## src/rtl/cu_pipe.sv

```systemverilog
// Pipelined RV32I control unit: decodes an accepted instruction into a registered
// control bundle, with valid/ready handshake, flush and a load-use hazard stall.
`timescale 1ns/1ps

`ifndef CU_PIPE_DEFS
`define CU_PIPE_DEFS
`define INST_WIDTH                32
`define IMMEDIATE_SELECTION_WIDTH 3
`define NOP_TYPE                  3'd0
`define I_TYPE                    3'd1
`define S_TYPE                    3'd2
`define B_TYPE                    3'd3
`define U_TYPE                    3'd4
`define J_TYPE                    3'd5
`define MEMORY_MODE_WIDTH         3
`define NOP_MEMORY_MODE           3'd0
`define BYTE_MEMORY_MODE          3'd1
`define HALF_MEMORY_MODE          3'd2
`define WORD_MEMORY_MODE          3'd3
`define UBYTE_MEMORY_MODE         3'd4
`define UHALF_MEMORY_MODE         3'd5
`endif

module cu_pipe #(
    parameter int LOAD_LATENCY   = 1,
    parameter int REG_ADDR_WIDTH = 5
) (
    input  logic                                  clk,
    input  logic                                  rst_n,
    input  logic [`INST_WIDTH-1:0]                instruction,
    input  logic                                  in_valid,
    output logic                                  in_ready,
    input  logic                                  flush,
    output logic                                  out_valid,
    input  logic                                  out_ready,
    output logic [`IMMEDIATE_SELECTION_WIDTH-1:0] imm_type,
    output logic                                  D_MEM_write,
    output logic                                  D_MEM_read,
    output logic [`MEMORY_MODE_WIDTH-1:0]         D_MEM_mode,
    output logic                                  RF_write,
    output logic                                  RS2_IMM_ALU_SRC_MUX_sel,
    output logic                                  DMEM_ALU_WB_MUX_sel,
    output logic                                  branch,
    output logic                                  jump,
    output logic                                  jalr,
    output logic [REG_ADDR_WIDTH-1:0]             rd,
    output logic [REG_ADDR_WIDTH-1:0]             rs1,
    output logic [REG_ADDR_WIDTH-1:0]             rs2,
    output logic                                  illegal
);

    localparam logic [6:0] OPC_LUI    = 7'b0110111;
    localparam logic [6:0] OPC_AUIPC  = 7'b0010111;
    localparam logic [6:0] OPC_JAL    = 7'b1101111;
    localparam logic [6:0] OPC_JALR   = 7'b1100111;
    localparam logic [6:0] OPC_BRANCH = 7'b1100011;
    localparam logic [6:0] OPC_LOAD   = 7'b0000011;
    localparam logic [6:0] OPC_STORE  = 7'b0100011;
    localparam logic [6:0] OPC_OPIMM  = 7'b0010011;
    localparam logic [6:0] OPC_OP     = 7'b0110011;
    localparam logic [6:0] OPC_FENCE  = 7'b0001111;
    localparam logic [6:0] OPC_SYSTEM = 7'b1110011;
    localparam logic [6:0] F7_ZERO    = 7'b0000000;
    localparam logic [6:0] F7_ALT     = 7'b0100000;
    localparam logic [1:0] LAT        = 2'(LOAD_LATENCY);

    typedef struct packed {
        logic [`IMMEDIATE_SELECTION_WIDTH-1:0] imm_type;
        logic                                  mem_write;
        logic                                  mem_read;
        logic [`MEMORY_MODE_WIDTH-1:0]         mem_mode;
        logic                                  rf_write;
        logic                                  alu_src;
        logic                                  wb_sel;
        logic                                  branch;
        logic                                  jump;
        logic                                  jalr;
        logic                                  illegal;
    } ctl_t;

    logic [6:0] opcode;
    logic [2:0] funct3;
    logic [6:0] funct7;
    logic [4:0] rd_f;
    logic [4:0] rs1_f;
    logic [4:0] rs2_f;

    assign opcode = instruction[6:0];
    assign rd_f   = instruction[11:7];
    assign funct3 = instruction[14:12];
    assign rs1_f  = instruction[19:15];
    assign rs2_f  = instruction[24:20];
    assign funct7 = instruction[31:25];

    ctl_t ctl;
    ctl_t ctl_q;
    logic legal;
    logic wr;
    logic rd_rs1;
    logic rd_rs2;
    logic is_load;

    always_comb begin
        ctl          = '0;
        ctl.imm_type = `NOP_TYPE;
        ctl.mem_mode = `NOP_MEMORY_MODE;
        legal        = 1'b0;
        wr           = 1'b0;
        rd_rs1       = 1'b0;
        rd_rs2       = 1'b0;
        is_load      = 1'b0;
        unique case (opcode)
            OPC_LUI, OPC_AUIPC: begin
                legal        = 1'b1;
                wr           = 1'b1;
                ctl.imm_type = `U_TYPE;
                ctl.alu_src  = 1'b1;
            end
            OPC_JAL: begin
                legal        = 1'b1;
                wr           = 1'b1;
                ctl.imm_type = `J_TYPE;
                ctl.jump     = 1'b1;
            end
            OPC_JALR: begin
                legal        = (funct3 == 3'b000);
                wr           = 1'b1;
                rd_rs1       = 1'b1;
                ctl.imm_type = `I_TYPE;
                ctl.alu_src  = 1'b1;
                ctl.jalr     = 1'b1;
            end
            OPC_BRANCH: begin
                legal        = (funct3 != 3'b010) && (funct3 != 3'b011);
                rd_rs1       = 1'b1;
                rd_rs2       = 1'b1;
                ctl.imm_type = `B_TYPE;
                ctl.branch   = 1'b1;
            end
            OPC_LOAD: begin
                legal = 1'b1;
                case (funct3)
                    3'b000:  ctl.mem_mode = `BYTE_MEMORY_MODE;
                    3'b001:  ctl.mem_mode = `HALF_MEMORY_MODE;
                    3'b010:  ctl.mem_mode = `WORD_MEMORY_MODE;
                    3'b100:  ctl.mem_mode = `UBYTE_MEMORY_MODE;
                    3'b101:  ctl.mem_mode = `UHALF_MEMORY_MODE;
                    default: legal = 1'b0;
                endcase
                wr           = 1'b1;
                rd_rs1       = 1'b1;
                is_load      = 1'b1;
                ctl.imm_type = `I_TYPE;
                ctl.mem_read = 1'b1;
                ctl.alu_src  = 1'b1;
                ctl.wb_sel   = 1'b1;
            end
            OPC_STORE: begin
                legal = 1'b1;
                case (funct3)
                    3'b000:  ctl.mem_mode = `BYTE_MEMORY_MODE;
                    3'b001:  ctl.mem_mode = `HALF_MEMORY_MODE;
                    3'b010:  ctl.mem_mode = `WORD_MEMORY_MODE;
                    default: legal = 1'b0;
                endcase
                rd_rs1        = 1'b1;
                rd_rs2        = 1'b1;
                ctl.imm_type  = `S_TYPE;
                ctl.mem_write = 1'b1;
                ctl.alu_src   = 1'b1;
            end
            OPC_OPIMM: begin
                // shift-immediates constrain funct7; other funct3 take any imm
                if (funct3 == 3'b001)
                    legal = (funct7 == F7_ZERO);
                else if (funct3 == 3'b101)
                    legal = (funct7 == F7_ZERO) || (funct7 == F7_ALT);
                else
                    legal = 1'b1;
                wr           = 1'b1;
                rd_rs1       = 1'b1;
                ctl.imm_type = `I_TYPE;
                ctl.alu_src  = 1'b1;
            end
            OPC_OP: begin
                legal = (funct7 == F7_ZERO) ||
                        ((funct7 == F7_ALT) &&
                         ((funct3 == 3'b000) || (funct3 == 3'b101)));
                wr     = 1'b1;
                rd_rs1 = 1'b1;
                rd_rs2 = 1'b1;
            end
            OPC_FENCE: legal = (funct3 == 3'b000);
            OPC_SYSTEM: begin
                legal = (instruction == 32'h0000_0073) ||
                        (instruction == 32'h0010_0073);
            end
            default: legal = 1'b0;
        endcase
        ctl.rf_write = wr & (rd_f != 5'd0);
        if (!legal) begin
            ctl          = '0;
            ctl.imm_type = `NOP_TYPE;
            ctl.mem_mode = `NOP_MEMORY_MODE;
            ctl.illegal  = 1'b1;
            rd_rs1       = 1'b0;
            rd_rs2       = 1'b0;
            is_load      = 1'b0;
        end
    end

    logic [1:0]                cnt;
    logic [REG_ADDR_WIDTH-1:0] last_load_rd;
    logic [REG_ADDR_WIDTH-1:0] rd_x;
    logic [REG_ADDR_WIDTH-1:0] rs1_x;
    logic [REG_ADDR_WIDTH-1:0] rs2_x;
    logic                      hazard;
    logic                      accept;

    assign rd_x  = REG_ADDR_WIDTH'(rd_f);
    assign rs1_x = REG_ADDR_WIDTH'(rs1_f);
    assign rs2_x = REG_ADDR_WIDTH'(rs2_f);

    assign hazard = (LOAD_LATENCY != 0) && (cnt != 2'd0) && in_valid &&
                    ((rd_rs1 && (rs1_x == last_load_rd)) ||
                     (rd_rs2 && (rs2_x == last_load_rd)));

    assign in_ready = !flush && !hazard && (!out_valid || out_ready);
    assign accept   = in_valid && in_ready;

    always_ff @(posedge clk or negedge rst_n) begin
        if (!rst_n) begin
            out_valid      <= 1'b0;
            ctl_q          <= '0;
            ctl_q.imm_type <= `NOP_TYPE;
            ctl_q.mem_mode <= `NOP_MEMORY_MODE;
            rd             <= '0;
            rs1            <= '0;
            rs2            <= '0;
        end else if (flush) begin
            out_valid <= 1'b0;
        end else if (accept) begin
            out_valid <= 1'b1;
            ctl_q     <= ctl;
            rd        <= rd_x;
            rs1       <= rs1_x;
            rs2       <= rs2_x;
        end else if (out_ready) begin
            out_valid <= 1'b0;
        end
    end

    always_ff @(posedge clk or negedge rst_n) begin
        if (!rst_n) begin
            cnt          <= 2'd0;
            last_load_rd <= '0;
        end else if (flush) begin
            cnt <= 2'd0;
        end else if (accept && is_load && (rd_f != 5'd0)) begin
            cnt          <= LAT;
            last_load_rd <= rd_x;
        end else if (cnt != 2'd0) begin
            cnt <= cnt - 2'd1;
        end
    end

    assign imm_type                = ctl_q.imm_type;
    assign D_MEM_write             = ctl_q.mem_write;
    assign D_MEM_read              = ctl_q.mem_read;
    assign D_MEM_mode              = ctl_q.mem_mode;
    assign RF_write                = ctl_q.rf_write;
    assign RS2_IMM_ALU_SRC_MUX_sel = ctl_q.alu_src;
    assign DMEM_ALU_WB_MUX_sel     = ctl_q.wb_sel;
    assign branch                  = ctl_q.branch;
    assign jump                    = ctl_q.jump;
    assign jalr                    = ctl_q.jalr;
    assign illegal                 = ctl_q.illegal;

endmodule

```

## config.mk

```make
export PLATFORM = asap7
export DESIGN_NAME = cu_pipe
export DESIGN_NICKNAME = d
export VERILOG_FILES = /design/src/rtl/cu_pipe.sv
export SDC_FILE = /design/constraint.sdc
export NUM_CORES = 1
export LEC_CHECK = 0
export ABC_AREA = 1
export BUFFER_PORTS_ARGS = -buffer_cell BUFx2_ASAP7_75t_R
export CAP_MARGIN = 40
export CORE_ASPECT_RATIO = 1.5
export CORE_MARGIN = 2
export CORE_UTILIZATION = 50
export CORNER = TC
export DETAILED_ROUTE_END_ITERATION = 12
export PLACE_DENSITY_LB_ADDON = 0.12
export SYNTH_ARGS = -nofsm -noshare
export SYNTH_HDL_FRONTEND = slang
export SYNTH_SLANG_ARGS = --single-unit
```

## constraint.sdc

```tcl
# times in ps, capacitances in fF
create_clock -name clk -period 670 [get_ports clk]
set_clock_uncertainty 15 [all_clocks]
set_input_delay 67 -clock clk [delete_from_list [all_inputs] [get_ports clk]]
set_output_delay 67 -clock clk [all_outputs]
set_load 2 [all_outputs]
```

## asap7_excerpts/config.mk

```make
# Excerpt of asap7/config.mk
# A value set with ?= is a default, which the design's own settings replace.
export DONT_USE_CELLS          = *x1p*_ASAP7* *xp*_ASAP7*
export DONT_USE_CELLS          += SDF* ICG*
export IO_PLACER_H             ?= M4
export IO_PLACER_V             ?= M5
export MIN_ROUTING_LAYER       ?= M2
export MIN_CLK_ROUTING_LAYER   ?= M4
export MAX_ROUTING_LAYER       ?= M7
```

## asap7_excerpts/tech.lef

```lef
# Excerpt of asap7/lef/asap7_tech_1x_201209.lef
LAYER M2
  TYPE ROUTING ;
  DIRECTION HORIZONTAL ;
  WIDTH 0.018 ;
  PITCH 0.045 0.036 ;
END M2
LAYER M3
  TYPE ROUTING ;
  DIRECTION VERTICAL ;
  PITCH 0.036 ;
  WIDTH 0.018 ;
END M3
LAYER M4
  TYPE ROUTING ;
  DIRECTION HORIZONTAL ;
  PITCH 0.048 ;
  WIDTH 0.024 ;
END M4
LAYER M5
  TYPE ROUTING ;
  DIRECTION VERTICAL ;
  PITCH 0.048 ;
  WIDTH 0.024 ;
END M5
LAYER M6
  TYPE ROUTING ;
  DIRECTION HORIZONTAL ;
  PITCH 0.064 ;
  WIDTH 0.032 ;
END M6
LAYER M7
  TYPE ROUTING ;
  DIRECTION VERTICAL ;
  PITCH 0.064 ;
  WIDTH 0.032 ;
  TYPE ROUTING ;
  DIRECTION VERTICAL ;
END M7
# Excerpt of asap7/lef/asap7sc7p5t_28_R_1x_220121a.lef
SITE asap7sc7p5t
  CLASS CORE ;
  SIZE 0.054 BY 0.270 ;
END asap7sc7p5t
```

## asap7_excerpts/setRC.tcl

```tcl
# Excerpt of asap7/setRC.tcl
# Resistance in kohm and capacitance in fF, per um of wire. Final timing uses extracted values instead.
set_layer_rc -layer M2 -resistance 4.62311E-02 -capacitance 1.84542E-01
set_layer_rc -layer M3 -resistance 3.63251E-02 -capacitance 1.53955E-01
set_layer_rc -layer M4 -resistance 2.03083E-02 -capacitance 1.89434E-01
set_layer_rc -layer M5 -resistance 1.93005E-02 -capacitance 1.71593E-01
set_layer_rc -layer M6 -resistance 1.18619E-02 -capacitance 1.76146E-01
set_layer_rc -layer M7 -resistance 1.25311E-02 -capacitance 1.47030E-01
set_wire_rc -signal -resistance 3.23151E-02 -capacitance 1.73323E-01
set_wire_rc -clock -resistance 5.13971E-02 -capacitance 1.44549E-01
```

## asap7_excerpts/cells.lib

```liberty
/* Parts of the Liberty data used for synthesis and timing (excerpt, values as in the source).
   Cells: for some kinds of gate, the type with the most instances after synthesis of the first run.
   It also covers part of the worst setup path after layout of the first run. Delay tables are given
   for some arcs of that path. Of an arc's conditions, only those that set its delay on the path are
   kept. The other tables are samples, cut to their first index points. All files have the units and
   conditions of the first. Everything else is left out. */
/* asap7/lib/NLDM/asap7sc7p5t_INVBUF_RVT_TT_nldm_220122.lib.gz */
library (asap7sc7p5t_INVBUF_RVT_TT_nldm_211120) {
  delay_model : table_lookup;
  capacitive_load_unit (1,ff);
  leakage_power_unit : "1pW";
  time_unit : "1ps";
  voltage_unit : "1V";
  input_threshold_pct_fall : 50;
  input_threshold_pct_rise : 50;
  nom_temperature : 25;
  nom_voltage : 0.7;
  output_threshold_pct_fall : 50;
  output_threshold_pct_rise : 50;
  slew_lower_threshold_pct_fall : 10;
  slew_lower_threshold_pct_rise : 10;
  slew_upper_threshold_pct_fall : 90;
  slew_upper_threshold_pct_rise : 90;
  operating_conditions (PVT_0P7V_25C) {
    process : 1;
    temperature : 25;
    voltage : 0.7;
  }
  cell (INVx1_ASAP7_75t_R) {
    area : 0.04374;
    leakage_power () {
      value : 51.1588;
    }
    pin (Y) {
      direction : output;
      function : "!A";
    }
    pin (A) {
      direction : input;
      capacitance : 0.619928;
    }
  }
}
/* asap7/lib/NLDM/asap7sc7p5t_OA_RVT_TT_nldm_211120.lib.gz */
library (asap7sc7p5t_OA_RVT_TT_nldm_211120) {
  lu_table_template (delay_template_7x7_x1) {
    variable_1 : input_net_transition;
    variable_2 : total_output_net_capacitance;
  }
  cell (OAI21x1_ASAP7_75t_R) {
    area : 0.11664;
    pin (Y) {
      direction : output;
      function : "(!A1 * !A2) + (!B)";
      timing () {
        related_pin : "B";
        timing_sense : negative_unate;
        timing_type : combinational;
        when : "(!A1 * A2)";
        cell_fall (delay_template_7x7_x1) {
          index_1 ("5, 10, 20, 40, 80, 160, 320");
          index_2 ("0.72, 1.44, 2.88, 5.76, 11.52, 23.04, 46.08");
          values ( \
            "8.22744, 10.3949, 14.5718, 22.8155, 39.2879, 71.8663, 137.19", \
            "9.81541, 11.8825, 16.1018, 24.424, 40.7615, 73.4679, 138.733", \
            "12.418, 15.0063, 19.373, 27.5656, 44.0847, 76.5652, 142.019", \
            "15.9785, 19.4435, 25.0625, 34.3845, 50.7779, 83.1818, 148.368", \
            "20.6534, 25.3402, 32.9824, 45.1841, 64.108, 96.8758, 162.109", \
            "26.772, 32.9743, 43.1117, 59.5788, 85.2036, 123.983, 189.428", \
            "34.6669, 42.8067, 56.4126, 78.2367, 112.787, 164.733, 242.815" \
          );
        }
      }
    }
    pin (A1) {
      direction : input;
      capacitance : 1.1124;
    }
    pin (A2) {
      direction : input;
      capacitance : 0.952497;
    }
    pin (B) {
      direction : input;
      capacitance : 1.25069;
    }
  }
}
/* asap7/lib/NLDM/asap7sc7p5t_SEQ_RVT_TT_nldm_220123.lib */
library (asap7sc7p5t_SEQ_RVT_TT_nldm_220123) {
  power_lut_template (passive_power_template_7x1) {
    variable_1 : input_transition_time;
  }
  cell (DFFASRHQNx1_ASAP7_75t_R) {
    area : 0.37908;
    leakage_power () {
      value : 288.555;
    }
    pin (QN) {
      direction : output;
      function : "IQN";
    }
    pin (CLK) {
      direction : input;
      capacitance : 0.462899;
      internal_power () {
        when : "(!D * !RESETN * !SETN * !QN)";
        rise_power (passive_power_template_7x1) {
          index_1 ("5, 10");
          values ( \
            "0.267014, 0.264108" \
          );
        }
      }
    }
    pin (D) {
      direction : input;
      capacitance : 0.561679;
    }
    pin (RESETN) {
      direction : input;
      capacitance : 0.73979;
    }
    pin (SETN) {
      direction : input;
      capacitance : 1.07945;
    }
    ff (IQN,IQNN) {
      clear : "!SETN";
      clocked_on : "CLK";
      next_state : "!D";
      preset : "!RESETN";
    }
  }
}
/* asap7/lib/NLDM/asap7sc7p5t_SIMPLE_RVT_TT_nldm_211120.lib.gz */
library (asap7sc7p5t_SIMPLE_RVT_TT_nldm_211120) {
  lu_table_template (delay_template_7x7_x1) {
    variable_1 : input_net_transition;
    variable_2 : total_output_net_capacitance;
  }
  cell (NAND2x1_ASAP7_75t_R) {
    area : 0.08748;
    leakage_power () {
      value : 91.2355;
    }
    pin (Y) {
      direction : output;
      function : "(!A) + (!B)";
    }
    pin (A) {
      direction : input;
      capacitance : 0.990183;
    }
    pin (B) {
      direction : input;
      capacitance : 0.990331;
    }
  }
  cell (NOR2x1_ASAP7_75t_R) {
    area : 0.08748;
    leakage_power () {
      value : 82.0628;
    }
    pin (Y) {
      direction : output;
      function : "(!A * !B)";
      timing () {
        related_pin : "B";
        timing_sense : negative_unate;
        timing_type : combinational;
        cell_fall (delay_template_7x7_x1) {
          index_1 ("5, 10, 20, 40, 80, 160, 320");
          index_2 ("0.72, 1.44, 2.88, 5.76, 11.52, 23.04, 46.08");
          values ( \
            "7.43746, 9.9339, 14.7059, 24.0768, 42.7838, 80.1094, 154.764", \
            "9.06089, 11.5417, 16.4448, 25.7787, 44.5342, 81.8424, 156.466", \
            "11.6821, 14.8341, 19.867, 29.299, 48.0189, 85.2409, 159.968", \
            "15.2783, 19.5744, 26.2043, 36.3938, 55.0684, 92.5107, 166.811", \
            "20.1884, 25.9605, 35.1044, 48.7026, 69.7167, 107.044, 181.205", \
            "26.9752, 34.8514, 47.2917, 66.0905, 94.0984, 135.964, 210.14", \
            "36.3657, 47.0843, 63.6853, 89.4632, 127.108, 184.665, 268.804" \
          );
        }
      }
    }
    pin (A) {
      direction : input;
      capacitance : 1.00136;
    }
    pin (B) {
      direction : input;
      capacitance : 1.01718;
    }
  }
}
```

Cells and area after synthesis of the first run, for the excerpt's cell types
cells by type
  cell              number  area (sq um)
  INVx1             65      2.843
  NOR2x1            54      4.724
  NAND2x1           42      3.674
  DFFASRHQNx1       37      14.026
  OAI21x1           26      3.033
  other types (25)  99      12.378
  total             323     40.678

Slew, load and delay along the final worst setup path of the first run
With extracted wires. A load is pins plus wire; the timer also models wire resistance, so a delay can differ from the table's value at that load.

start of the path
  path kind = flip-flop to flip-flop
  clock arrival at the launching flip-flop = 54.7 ps

arc by arc
  cell         arc      edges       wire delay to the input (ps)  input slew (ps)  fanout  output load (fF)  cell delay (ps)  output arrival (ps)
  DFFASRHQNx1  CLK->QN  rise->rise  0.0                           20.9             3       3.38              72.6             127.3
  XNOR2x2      A->Y     rise->fall  0.4                           44.4             1       1.10              43.0             170.7
  NOR2x1       B->Y     fall->rise  0.1                           11.0             2       2.46              16.9             187.7
  AND3x1       A->Y     rise->rise  0.3                           26.3             1       1.32              30.7             218.7
  AOI21x1      B->Y     rise->fall  0.2                           18.1             1       1.09              11.6             230.4
  NOR2x1       B->Y     fall->rise  0.1                           15.1             2       2.05              16.7             247.1
  OAI21x1      B->Y     rise->fall  0.2                           23.4             1       2.78              19.9             267.2
  NAND3x2      A->Y     fall->rise  0.2                           24.9             31      34.46             80.6             348.0
  BUFx3        A->Y     rise->rise  6.5                           177.6            24      25.60             75.6             430.1
  NOR2x1       B->Y     rise->fall  2.3                           85.8             1       1.31              25.5             457.8
  AOI21x1      B->Y     fall->rise  0.1                           27.3             1       0.88              17.2             475.2

at the end point
  arrival time = 475.3 ps
  required time = 690.7 ps
  slack = 215.4 ps

==> results.md, run 1 <==
* Min Tclk post-route at 455 ps
* TritonCTS clock tree: built
* Hold violation total from the final report at 0
* Post-route ant nets at 0
* Worst path top cell family by delay: simple AND/OR/NAND/NOR gates
* Worst Path Max Fanout at 31
* Clock Tree Buf Depth at 2
* Critical path arrival at 475 ps
* Syn. warnings at 1
* Critical Path Most Common Cell: NOR2x1
* Synthesized area at 40.7 um2
* Sum Neg Setup Slack at 0 ps
* Outcome: finished clean
* Crit path cell chain: XNOR2x2 -> NOR2x1 -> AND3x1 -> AOI21x1 -> NOR2x1 -> OAI21x1 -> NAND3x2 -> BUFx3 -> NOR2x1 -> AOI21x1
* I/O Buffers at 68
* CTS resizes at 0
* RSZ-0062 raised after global routing: false
* Num CTS Buffers at 5
* Worst slack, placed at 164 ps
* Max-Slew Margin vs Limit at 44.5%
* Router iterations before antenna repair at 4
* Crit-path slowest cell: NAND3x2
* Yosys top cell area share at 34.5%
* Routed M3 length at 433 um
* WS Path Type: reg2reg
* Setup WS post-layout at 215 ps
* H-tree depth at 2
* Post-CTS Setup Inserts at 0
* Asr flop ratio synth at 100%
* I/O pin total at 69
* Clock sink total at 37
* Setup crit start kind: register
* Lkg Pwr at 32.5 nW
* Number of placement rows at 40
* DRC Markers at 0
* DP HPWL at 720 um
* Largest net degree at the start of global routing at 38
* GRT Util Overall at 6.14%
* Vias in the first global route at 2689
* First-pass GRT wire length at 1350 um
* Worst setup EP type: register
* DRT iter0 DRCs at 96
* Fmax at 2200 MHz
* Die height at 15.0 um
* Starting Density at 51.7%
* Worst VDD drop at 928 uV
* Core ar. at 78.7 um2
* Cell variety after synth at 30
* Final Slew Violations at 0
* # nets final at 462
* Reg clk slew, reported paths at 21 ps
* Die ar. at 171 um2
* Synth area leaders: DFFASRHQNx1, NOR2x1, NAND2x1, OAI21x1, AOI21x1
* GRT Residual Overflow at 0
* Area grow syn2layout at 20.7%
* Via count at 2836
* Power per Cell Area at 2910 nW/um2
* Antenna diode count at 0
* Gate Count Post-Synth at 323
* Max-Cap Viols at 0
* Worst Path Required at 691 ps
* CP max stage delay at 81 ps
* M4 wire length at 71 um
* GPL Wtd Cong at 0.569
* Via/cell ratio at 5.60
* Slew @ Worst Pin at 178 ps
* Core Util, Final at 62.4%
* Wl on M2 at 291 um
* Worst min path class: in2reg
* Final setup violation count at 0
* WL final at 834 um
* Ys flop type: DFFASRHQNx1
* Fraction of layout cells with a size suffix above 1 at 24.4%
* Yosys top cell by area: DFFASRHQNx1
* Hold_buf cts at 0
* WP buf/inv at 1
* Drt wl/cell at 1.65 um
* CTS root buf: BUFx4
* Die width at 11.4 um
* Synthesis-stage register bit count at 37
* Part of the cycle the worst path needs at 67.8%
* Skew-Pair Late Insertion Delay at 55 ps
* Sequential cell area fraction in the yosys report at 34.5%
* Synth Area per Inst at 0.126 um2
[registers in the layout, indices dropped and copies added (netlist names), 2 cells and up]
register and count:
imm_type 3, last_load_rd 5, rs2 5, rs1 5
cnt 2, rd 5, D_MEM_mode 3
[cells by family after synthesis]
| kind of cell | count (synthesis) | synth area share [%] |
|---|---|---|
| compound gates | 60 | 16.8 |
| other cells | 1 | 0.108 |
| simple gates | 138 | 34.3 |
| flops | 37 | 34.5 |
| xor+xnor | 10 | 3.94 |
| buf+inv | 77 | 10.4 |
[area by class of cell]
type                       count  area (um2)
timing repair buffer          69        5.04
inverter                      67        2.96
tap                           80        2.33
fill                         500        29.6
tie                           37        1.62
clock buffer                   8       0.729
multi-input combinational    208        22.4
sequential                    37        14.0
[metal layers]
metal / vias to the layer above / GRT usage, % / share of wire (%)
M1: 1154 / - / -
M2: 1509 / 12.1 / 35
M3: 137 / 13.1 / 52
M4: 36 / 2.14 / 8.5
M5: 0 / 2.45 / 4.6
M6: 0 / 0 / 0
M7: - / 0 / 0
[stage by stage]
stage                     hold slack (ps)  total power, mW  instance area (um2)  std cells
after floorplan                      30.8           0.0913                 42.3        359
after global placement               41.3            0.106                 48.4        498
after detailed placement             42.2            0.106                 48.4        498
after CTS                            16.8            0.144                 49.1        506
after global routing                 17.1            0.149                 49.1        506
final                                18.2            0.143                 49.1        506
[worst reg2reg max path, stage delays in order (launching register included)]
cell	delay, ps
DFFASRHQNx1	73
XNOR2x2	43
NOR2x1	17
AND3x1	31
AOI21x1	12
NOR2x1	17
OAI21x1	20
NAND3x2	81
BUFx3	82
NOR2x1	28
AOI21x1	17
[placed cells by master, fill, tap and decap left out, types with 5 or more instances in the layout]
cell and n:
BUFx2 71, INVx1 65, NOR2x1 54, NAND2x1 42, DFFASRHQNx1 37, TIEHIx1 37, OAI21x1 26, AOI21x1 25
NAND3x1 10, AND3x1 9, NOR3x1 8, XNOR2x2 8, AND2x2 5, BUFx4 5
[cells in the mapped netlist (4+ instances only)]
cell type and instances:
INVx1 65, DFFASRHQNx1 37, OAI21x1 26, AO21x1 4, XNOR2x2 8, NAND3x1 10
AOI21x1 25, NOR2x1 54, NAND2x1 42, NOR3x1 8, BUFx3 5, AND3x1 9
AND2x2 5
[power breakdown]
group / leakage (nW) / switching [mW] / internal [mW]
registers: 6.08 / 0.00437 / 0.0550
logic: 25.6 / 0.0275 / 0.0176
clock network: 0.801 / 0.0203 / 0.0179
total: 32.5 / 0.0522 / 0.0904
[path summary, 6_finish.rpt]
check,slack (ps),to,depth (start not counted),startpoint
max,215,imm_type[2],10,last_load_rd[2]
min,18,rs2[0],3,instruction[20]
max reg2reg,215,imm_type[2],10,last_load_rd[2]
min reg2reg,41,D_MEM_write,1,D_MEM_write
max in group asynchronous,580,illegal,1,rst_n
min in group asynchronous,24,rs1[3],1,rst_n
(Power assumes the default switching activity.)
==> run 2: changes to the inputs <==
Settings changed: ABC_AREA 1 to 0.
Clock period 670 ps to 430 ps, I/O delays scaled along.
==> run 2 against run 1 <==
Against the previous run:
- sequential cell count stayed put
- power is 60% higher
- die area is 11% lower
- combinational power is 53% higher
- synthesized cell count is 20% lower
- worst hold slack worse by 12 ps
- first-iteration DRC count is 7.3% higher
==> results.md, run 2 <==
* P_sw at 0.0741 mW (+42%)
* Via count at 2729 (-3.8%)
* Min Tclk post-route at 404 ps
* Number of placement rows at 37 (-7.5%)
* GRT Util Overall at 6.68% (+0.54 points)
* First-pass GRT wire length at 1300 um (-4.0%)
* Synthesized area at 34.5 um2 (-15%)
* Total power at 0.228 mW (+60%)
* GPL Wtd Cong at 0.542 (-4.7%)
* # nets final at 408 (-12%)
* Crit path launch: last_load_rd[3]
* Post-route ant nets at 0 (unchanged)
* Syn. warnings at 1 (unchanged)
* Slew @ Worst Pin at 161 ps (-16.8 ps)
* Clock power share at 30.9% (+4.1 points)
* FF-to-FF End: jalr
* Yosys top cell area share at 40.7% (+6.2 points)
* Worst setup path end: in_ready
* Synth Area per Inst at 0.133 um2 (+5.6%)
* Worst VDD drop at 1740 uV (+88%)
* Reg clk slew, reported paths at 34 ps (+13 ps)
* Die ar. at 153 um2 (-11%)
* Final setup violation count at 0 (unchanged)
* Part of the cycle the worst path needs at 93.9%
* Setup slack, reg-to-reg at 36 ps (-179 ps)
* Multi-input logic area at 16.6 um2 (-26%)
* Asr flop ratio synth at 100% (unchanged)
* Num CTS Buffers at 5 (unchanged)
* Synthesis-stage register bit count at 37 (unchanged)
* Fill count at 402 (-20%)
* Fmax at 2480 MHz
* Sum Neg Setup Slack at 0 ps (unchanged)
* Starting Density at 51.5% (-0.16 points)
* Internal at 0.154 mW (+70%)
* H-tree depth at 2 (unchanged)
* Core ar. at 66.9 um2 (-15%)
* Hold violation total from the final report at 0 (unchanged)
* Gate Count Post-Synth at 259 (-20%)
* Router iterations before antenna repair at 4 (unchanged)
* Cell variety after synth at 35 (+17%)
* Outcome: finished clean
* Flop pwr share at 38.8% (-2.8 points)
* Combinational power share at 30.3% (-1.3 points)
* I/O pin total at 69 (unchanged)
* FF-to-FF path depth at 7 (-3)
* Antenna diode count at 0 (unchanged)
* CTS root buf: BUFx2
* Register area at 14.0 um2 (unchanged)
* Largest net degree at the start of global routing at 38 (unchanged)
* Ys flop type: DFFASRHQNx1
* Worst min path class: in2reg
* Yosys top cell by area: DFFASRHQNx1
* Fraction of layout cells with a size suffix above 1 at 39.5% (+15 points)
* WL final at 826 um (-0.96%)
* Clock sink total at 37 (unchanged)
* Critical path arrival at 346 ps (-129 ps)
* GRT Residual Overflow at 0 (unchanged)
* DRC Markers at 0 (unchanged)
* RSZ-0062 raised after global routing: false
* Worst r2r src: last_load_rd[3]
* Lkg Pwr at 31.5 nW (-3.0%)
* DRT iter0 DRCs at 103 (+7.3%)
* WS Path Type: reg2out
* TritonCTS clock tree: built
* Drt wl/cell at 1.85 um (+12%)
* Sequential cell area fraction in the yosys report at 40.7% (+6.2 points)
* Worst Path Max Fanout at 12 (-61%)
* Most frequent cells in the layout: BUFx2, INVx1, DFFASRHQNx1, TIEHIx1, AND3x1
* Max-Cap Viols at 0 (unchanged)
* Setup crit start kind: register
* Die width at 10.8 um (-5.2%)
* Post-synth top cells: INVx1, DFFASRHQNx1, AND3x1
* I/O Buffers at 68 (unchanged)
* CTS resizes at 0 (unchanged)
* Commonest non-fill, non-tap cell in the layout: BUFx2
* Clock Tree Buf Depth at 2 (unchanged)
* Via/cell ratio at 6.12 (+9.2%)
* Synth area leaders: DFFASRHQNx1, AND3x1, INVx1, XOR2x2, AO21x1
* Power per Cell Area at 5200 nW/um2 (+79%)
* Switching Fraction at 32.5% (-4.1 points)
* Worst Path Required at 372 ps (-319 ps)
* DP HPWL at 671 um (-6.8%)
* Die height at 14.2 um (-5.8%)
* Area grow syn2layout at 27.3%
* Final Slew Violations at 0 (unchanged)
* Vias in the first global route at 2582 (-4.0%)
* Most common cell in the netlist: INVx1
* Skew-Pair Late Insertion Delay at 53 ps (-2 ps)
* Worst setup EP type: output port
* Max-Slew Margin vs Limit at 49.7% (+5.2 points)
## run 2: changes by cell type after synthesis, sizes merged, moves of 10 or more
| cell | change |
|---|---|
| AND3 | +19 |
| AO21 | +27 |
| AOI21 | -19 |
| INV | -20 |
| NAND2 | -33 |
| NOR2 | -51 |
| OA21 | +10 |
| OAI21 | -25 |
## run 2: through the flow
step	hold WS, ps	worst slack (ps)	util, %	cell area [um2]	std cells
2_1_floorplan	6.84	81.0	-	36.0	295
3_3_place_gp	42.9	6.86	62.4	41.8	423
3_5_place_dp	43.4	5.48	62.4	41.8	423
4_1_cts	3.43	13.0	64.8	43.3	440
5_1_grt	2.07	13.0	65.5	43.8	446
6_report	6.10	26.0	65.5	43.8	446
## run 2: kinds of logic (layout without fill, tap and decap cells)
kind of cell	count (synthesis)	count (layout)	synth area share, %
simple gates	81	81	22.7
compound gates	64	64	19.9
xor+xnor	12	12	5.59
flops	37	37	40.7
buf+inv	64	141	10.9
other cells	1	37	0.127
## run 2: final cells by class
type                    instances  share of cell area [%]
clock buffers                   8                    2.10
inverters                      47                    4.69
multi-input cells             157                    37.9
flip-flops and latches         37                    32.0
well taps                      74                    4.92
tie cells                      37                    3.69
repair buffers                 86                    14.7
## run 2: what timing repair did
item / CTS / global route
setup buffers: 0 / 5
endpoints found under the hold margin: 17 / 1
endpoints found under the setup margin: 0 / 1
hold buffers: 9 / 1
## run 2: metal layers
metal / track usage, % / wire [um] / up-vias
M2: 12.9 / 283 / 1447
M1: - / - / 1064
M6: 0 / 0 / 0
M7: 0 / 0 / -
M5: 2.89 / 46 / 0
M4: 2.82 / 86 / 40
M3: 14.0 / 411 / 178
## run 2: critical path: stages (launching register included)
cell and delay (ps):
DFFASRHQNx1 80, XOR2x2 41, AND5x1 41, AO21x1 26
NAND3x1 13, AO31x2 38, AND2x2 29, BUFx2 21
## run 2: worst min-delay path by stage
| stage | startpoint | endpoint | slack [ps] | cells after the start |
|---|---|---|---|---|
| after floorplan | rst_n | D_MEM_mode[0] | 7 | 0 |
| after global placement | imm_type[2] | imm_type[2] | 43 | 1 |
| after detailed placement | imm_type[1] | imm_type[1] | 43 | 1 |
| after CTS | instruction[20] | rs2[0] | 3 | 3 |
| after global routing | instruction[21] | rs2[1] | 2 | 3 |
| final | instruction[21] | rs2[1] | 6 | 3 |
## run 2: power groups by stage
stage	logic [mW]	clock network, mW	registers, mW
after floorplan	0.0463	0	0.0903
final	0.0690	0.0705	0.0885
after CTS	0.0696	0.0708	0.0886
after global placement	0.0677	0	0.0908
after detailed placement	0.0680	0	0.0911
after global routing	0.0732	0.0744	0.0890
==> run 3: changes to the inputs <==
Settings changed: REMOVE_ABC_BUFFERS set to 1.
==> run 3 against run 2 <==
Against the previous run:
- worst hold slack worse by 1.2 ps
- first-iteration DRC count is 76% lower
- final cell count is 0.45% lower
- register-to-register slack better by 6 ps
- die area stayed put
- power is 7.8% lower
- non-clock buffer count is 2 lower
- sequential cell count stayed put
- sequential power hardly changed
- utilization is 0.85 points lower
- sequential share of layout area is 0.42 points higher
- clock power is 25% lower
- critical path type unchanged
- critical endpoint unchanged
==> results.md, run 3 (synthesized netlist as in run 2, its figures left out) <==
* Via count at 2688 (-1.5%)
* CTS root buf: BUFx2
* Final setup violation count at 0 (unchanged)
* Final Slew Violations at 0 (unchanged)
* Skew-Pair Late Insertion Delay at 55 ps (+2 ps)
* Total power at 0.210 mW (-7.8%)
* Worst min path class: in2reg
* Commonest non-fill, non-tap cell in the layout: BUFx2
* Post-CTS Setup Inserts at 0 (unchanged)
* Reg clk slew, reported paths at 39 ps (+5 ps)
* Max-Cap Viols at 0 (unchanged)
* Die width at 10.8 um (unchanged)
* Multi-input logic area at 16.6 um2 (unchanged)
* I/O Buffers at 68 (unchanged)
* WS Path Type: reg2out
* Num CTS Buffers at 5 (unchanged)
* Largest net degree at the start of global routing at 38 (unchanged)
* Power per Cell Area at 4860 nW/um2 (-6.6%)
* First-pass GRT wire length at 1230 um (-5.0%)
* Sum Neg Setup Slack at 0 ps (unchanged)
* Worst VDD drop at 1210 uV (-31%)
* TritonCTS clock tree: built
* Post-route ant nets at 0 (unchanged)
* Starting Density at 51.5% (unchanged)
* Outcome: finished clean
* Hold violation total from the final report at 0 (unchanged)
* H-tree depth at 2 (unchanged)
* Setup WS post-layout at 21.0 ps (-5.04 ps)
* Die height at 14.2 um (unchanged)
* Router iterations before antenna repair at 2 (-2)
* Slew @ Worst Pin at 159 ps (-1.73 ps)
* Drt wl/cell at 1.77 um (-4.4%)
* WHS at 4.88 ps (-1.22 ps)
* DRC Markers at 0 (unchanged)
* Most frequent cells in the layout: BUFx2, INVx1, DFFASRHQNx1, TIEHIx1, AND3x1
* Fraction of layout cells with a size suffix above 1 at 39.2% (-0.33 points)
* Worst path top cell family by delay: simple AND/OR/NAND/NOR gates
* Die ar. at 153 um2 (unchanged)
* Clock sink total at 37 (unchanged)
* DP HPWL at 632 um (-5.7%)
* Worst slack, placed at 13.3 ps (+7.84 ps)
* Antenna diode count at 0 (unchanged)
* RSZ-0062 raised after global routing: false
* GRT Residual Overflow at 0 (unchanged)
* Fmax at 2440 MHz (-1.2%)
* GRT Util Overall at 6.26% (-0.42 points)
* Vias in the first global route at 2577 (-0.19%)
* Core ar. at 66.9 um2 (unchanged)
* # nets final at 406 (-0.49%)
* Lkg Pwr at 30.0 nW (-4.8%)
* Fill count at 422 (+5.0%)
* I/O pin total at 69 (unchanged)
* Area grow syn2layout at 25.6%
* Critical path arrival at 351 ps (+5 ps)
* Max-Slew Margin vs Limit at 50.3% (+0.54 points)
* GPL Wtd Cong at 0.542 (about the same)
* Clock Tree Buf Depth at 2 (unchanged)
* Setup crit start kind: register
* WL final at 786 um (-4.8%)
* Register area at 14.0 um2 (unchanged)
* CP max stage delay at 79 ps (about the same)
* Worst Path Max Fanout at 15 (+3)
* DRT iter0 DRCs at 25 (-76%)
* WP buf/inv at 1 (unchanged)
* Worst setup EP type: output port
* Part of the cycle the worst path needs at 95.1% (+1.2 points)
* Worst Path Required at 372 ps (about the same)
* Via/cell ratio at 6.05 (-1.1%)
* Crit path cell chain: XOR2x2 -> AND5x1 -> AO21x1 -> NAND3x1 -> AO31x2 -> AND2x2 -> BUFx2
* Crit-path slowest cell: DFFASRHQNx1
* Number of placement rows at 37 (unchanged)
* Min Tclk post-route at 409 ps (+5.04 ps)
* Core Util, Final at 64.7% (-0.85 points)
[run 3: cell types whose count changed in the layout (fill, tap and decap cells not counted), sizes merged]
cell,delta
BUF,-5
INV,+3
[run 3: cell type report]
type | instances | area share (%)
clock buffer | 5 | 0.842
clock inverter | 3 | 0.606
inverter | 47 | 4.75
multi-input combinational | 157 | 38.4
sequential | 37 | 32.4
tap | 74 | 4.99
tie | 37 | 3.74
timing repair buffer | 84 | 14.3
[run 3: what timing repair did]
| action | 4_1_cts | 5_1_grt |
|---|---|---|
| gates resized for setup | 0 | 0 |
| endpoints found under the hold margin | 30 | 4 |
| hold buffers | 9 | 4 |
[run 3: final timing paths]
path	startpoint	end	slack (ps)	depth (start not counted)
worst max-delay path	last_load_rd[3]	in_ready	21	7
worst min-delay path	instruction[17]	rs1[2]	5	3
worst max register to register	last_load_rd[3]	RF_write	42	7
worst min register to register	D_MEM_mode[0]	D_MEM_mode[0]	41	1
max in group asynchronous	rst_n	D_MEM_mode[0]	353	2
min in group asynchronous	rst_n	rs1[3]	12	2
[run 3: through the flow]
stage,instance area (um2),instances
after floorplan,34.3,278
after global placement,41.7,423
after detailed placement,41.7,423
after CTS,43.0,440
after global routing,43.3,444
final,43.3,444
[run 3: report_power, final]
part           internal [mW]  switching, mW  leakage (nW)
registers             0.0837        0.00452          5.92
clock network         0.0155         0.0375         0.648
logic                 0.0333         0.0357          23.4
total                  0.132         0.0777          30.0
[run 3: routing by layer]
metal / track usage [%] / wire length, um / vias up
M1: - / - / 1060
M2: 11.1 / 249 / 1440
M3: 13.8 / 415 / 142
M4: 2.71 / 71 / 46
M5: 2.84 / 50 / 0
M6: 0 / 0 / 0
M7: 0 / 0 / -
[run 3: tightest hold or removal path, cell delays in order]
cell and delay, ps:
BUFx2 18, AND3x1 16, AO21x2 19
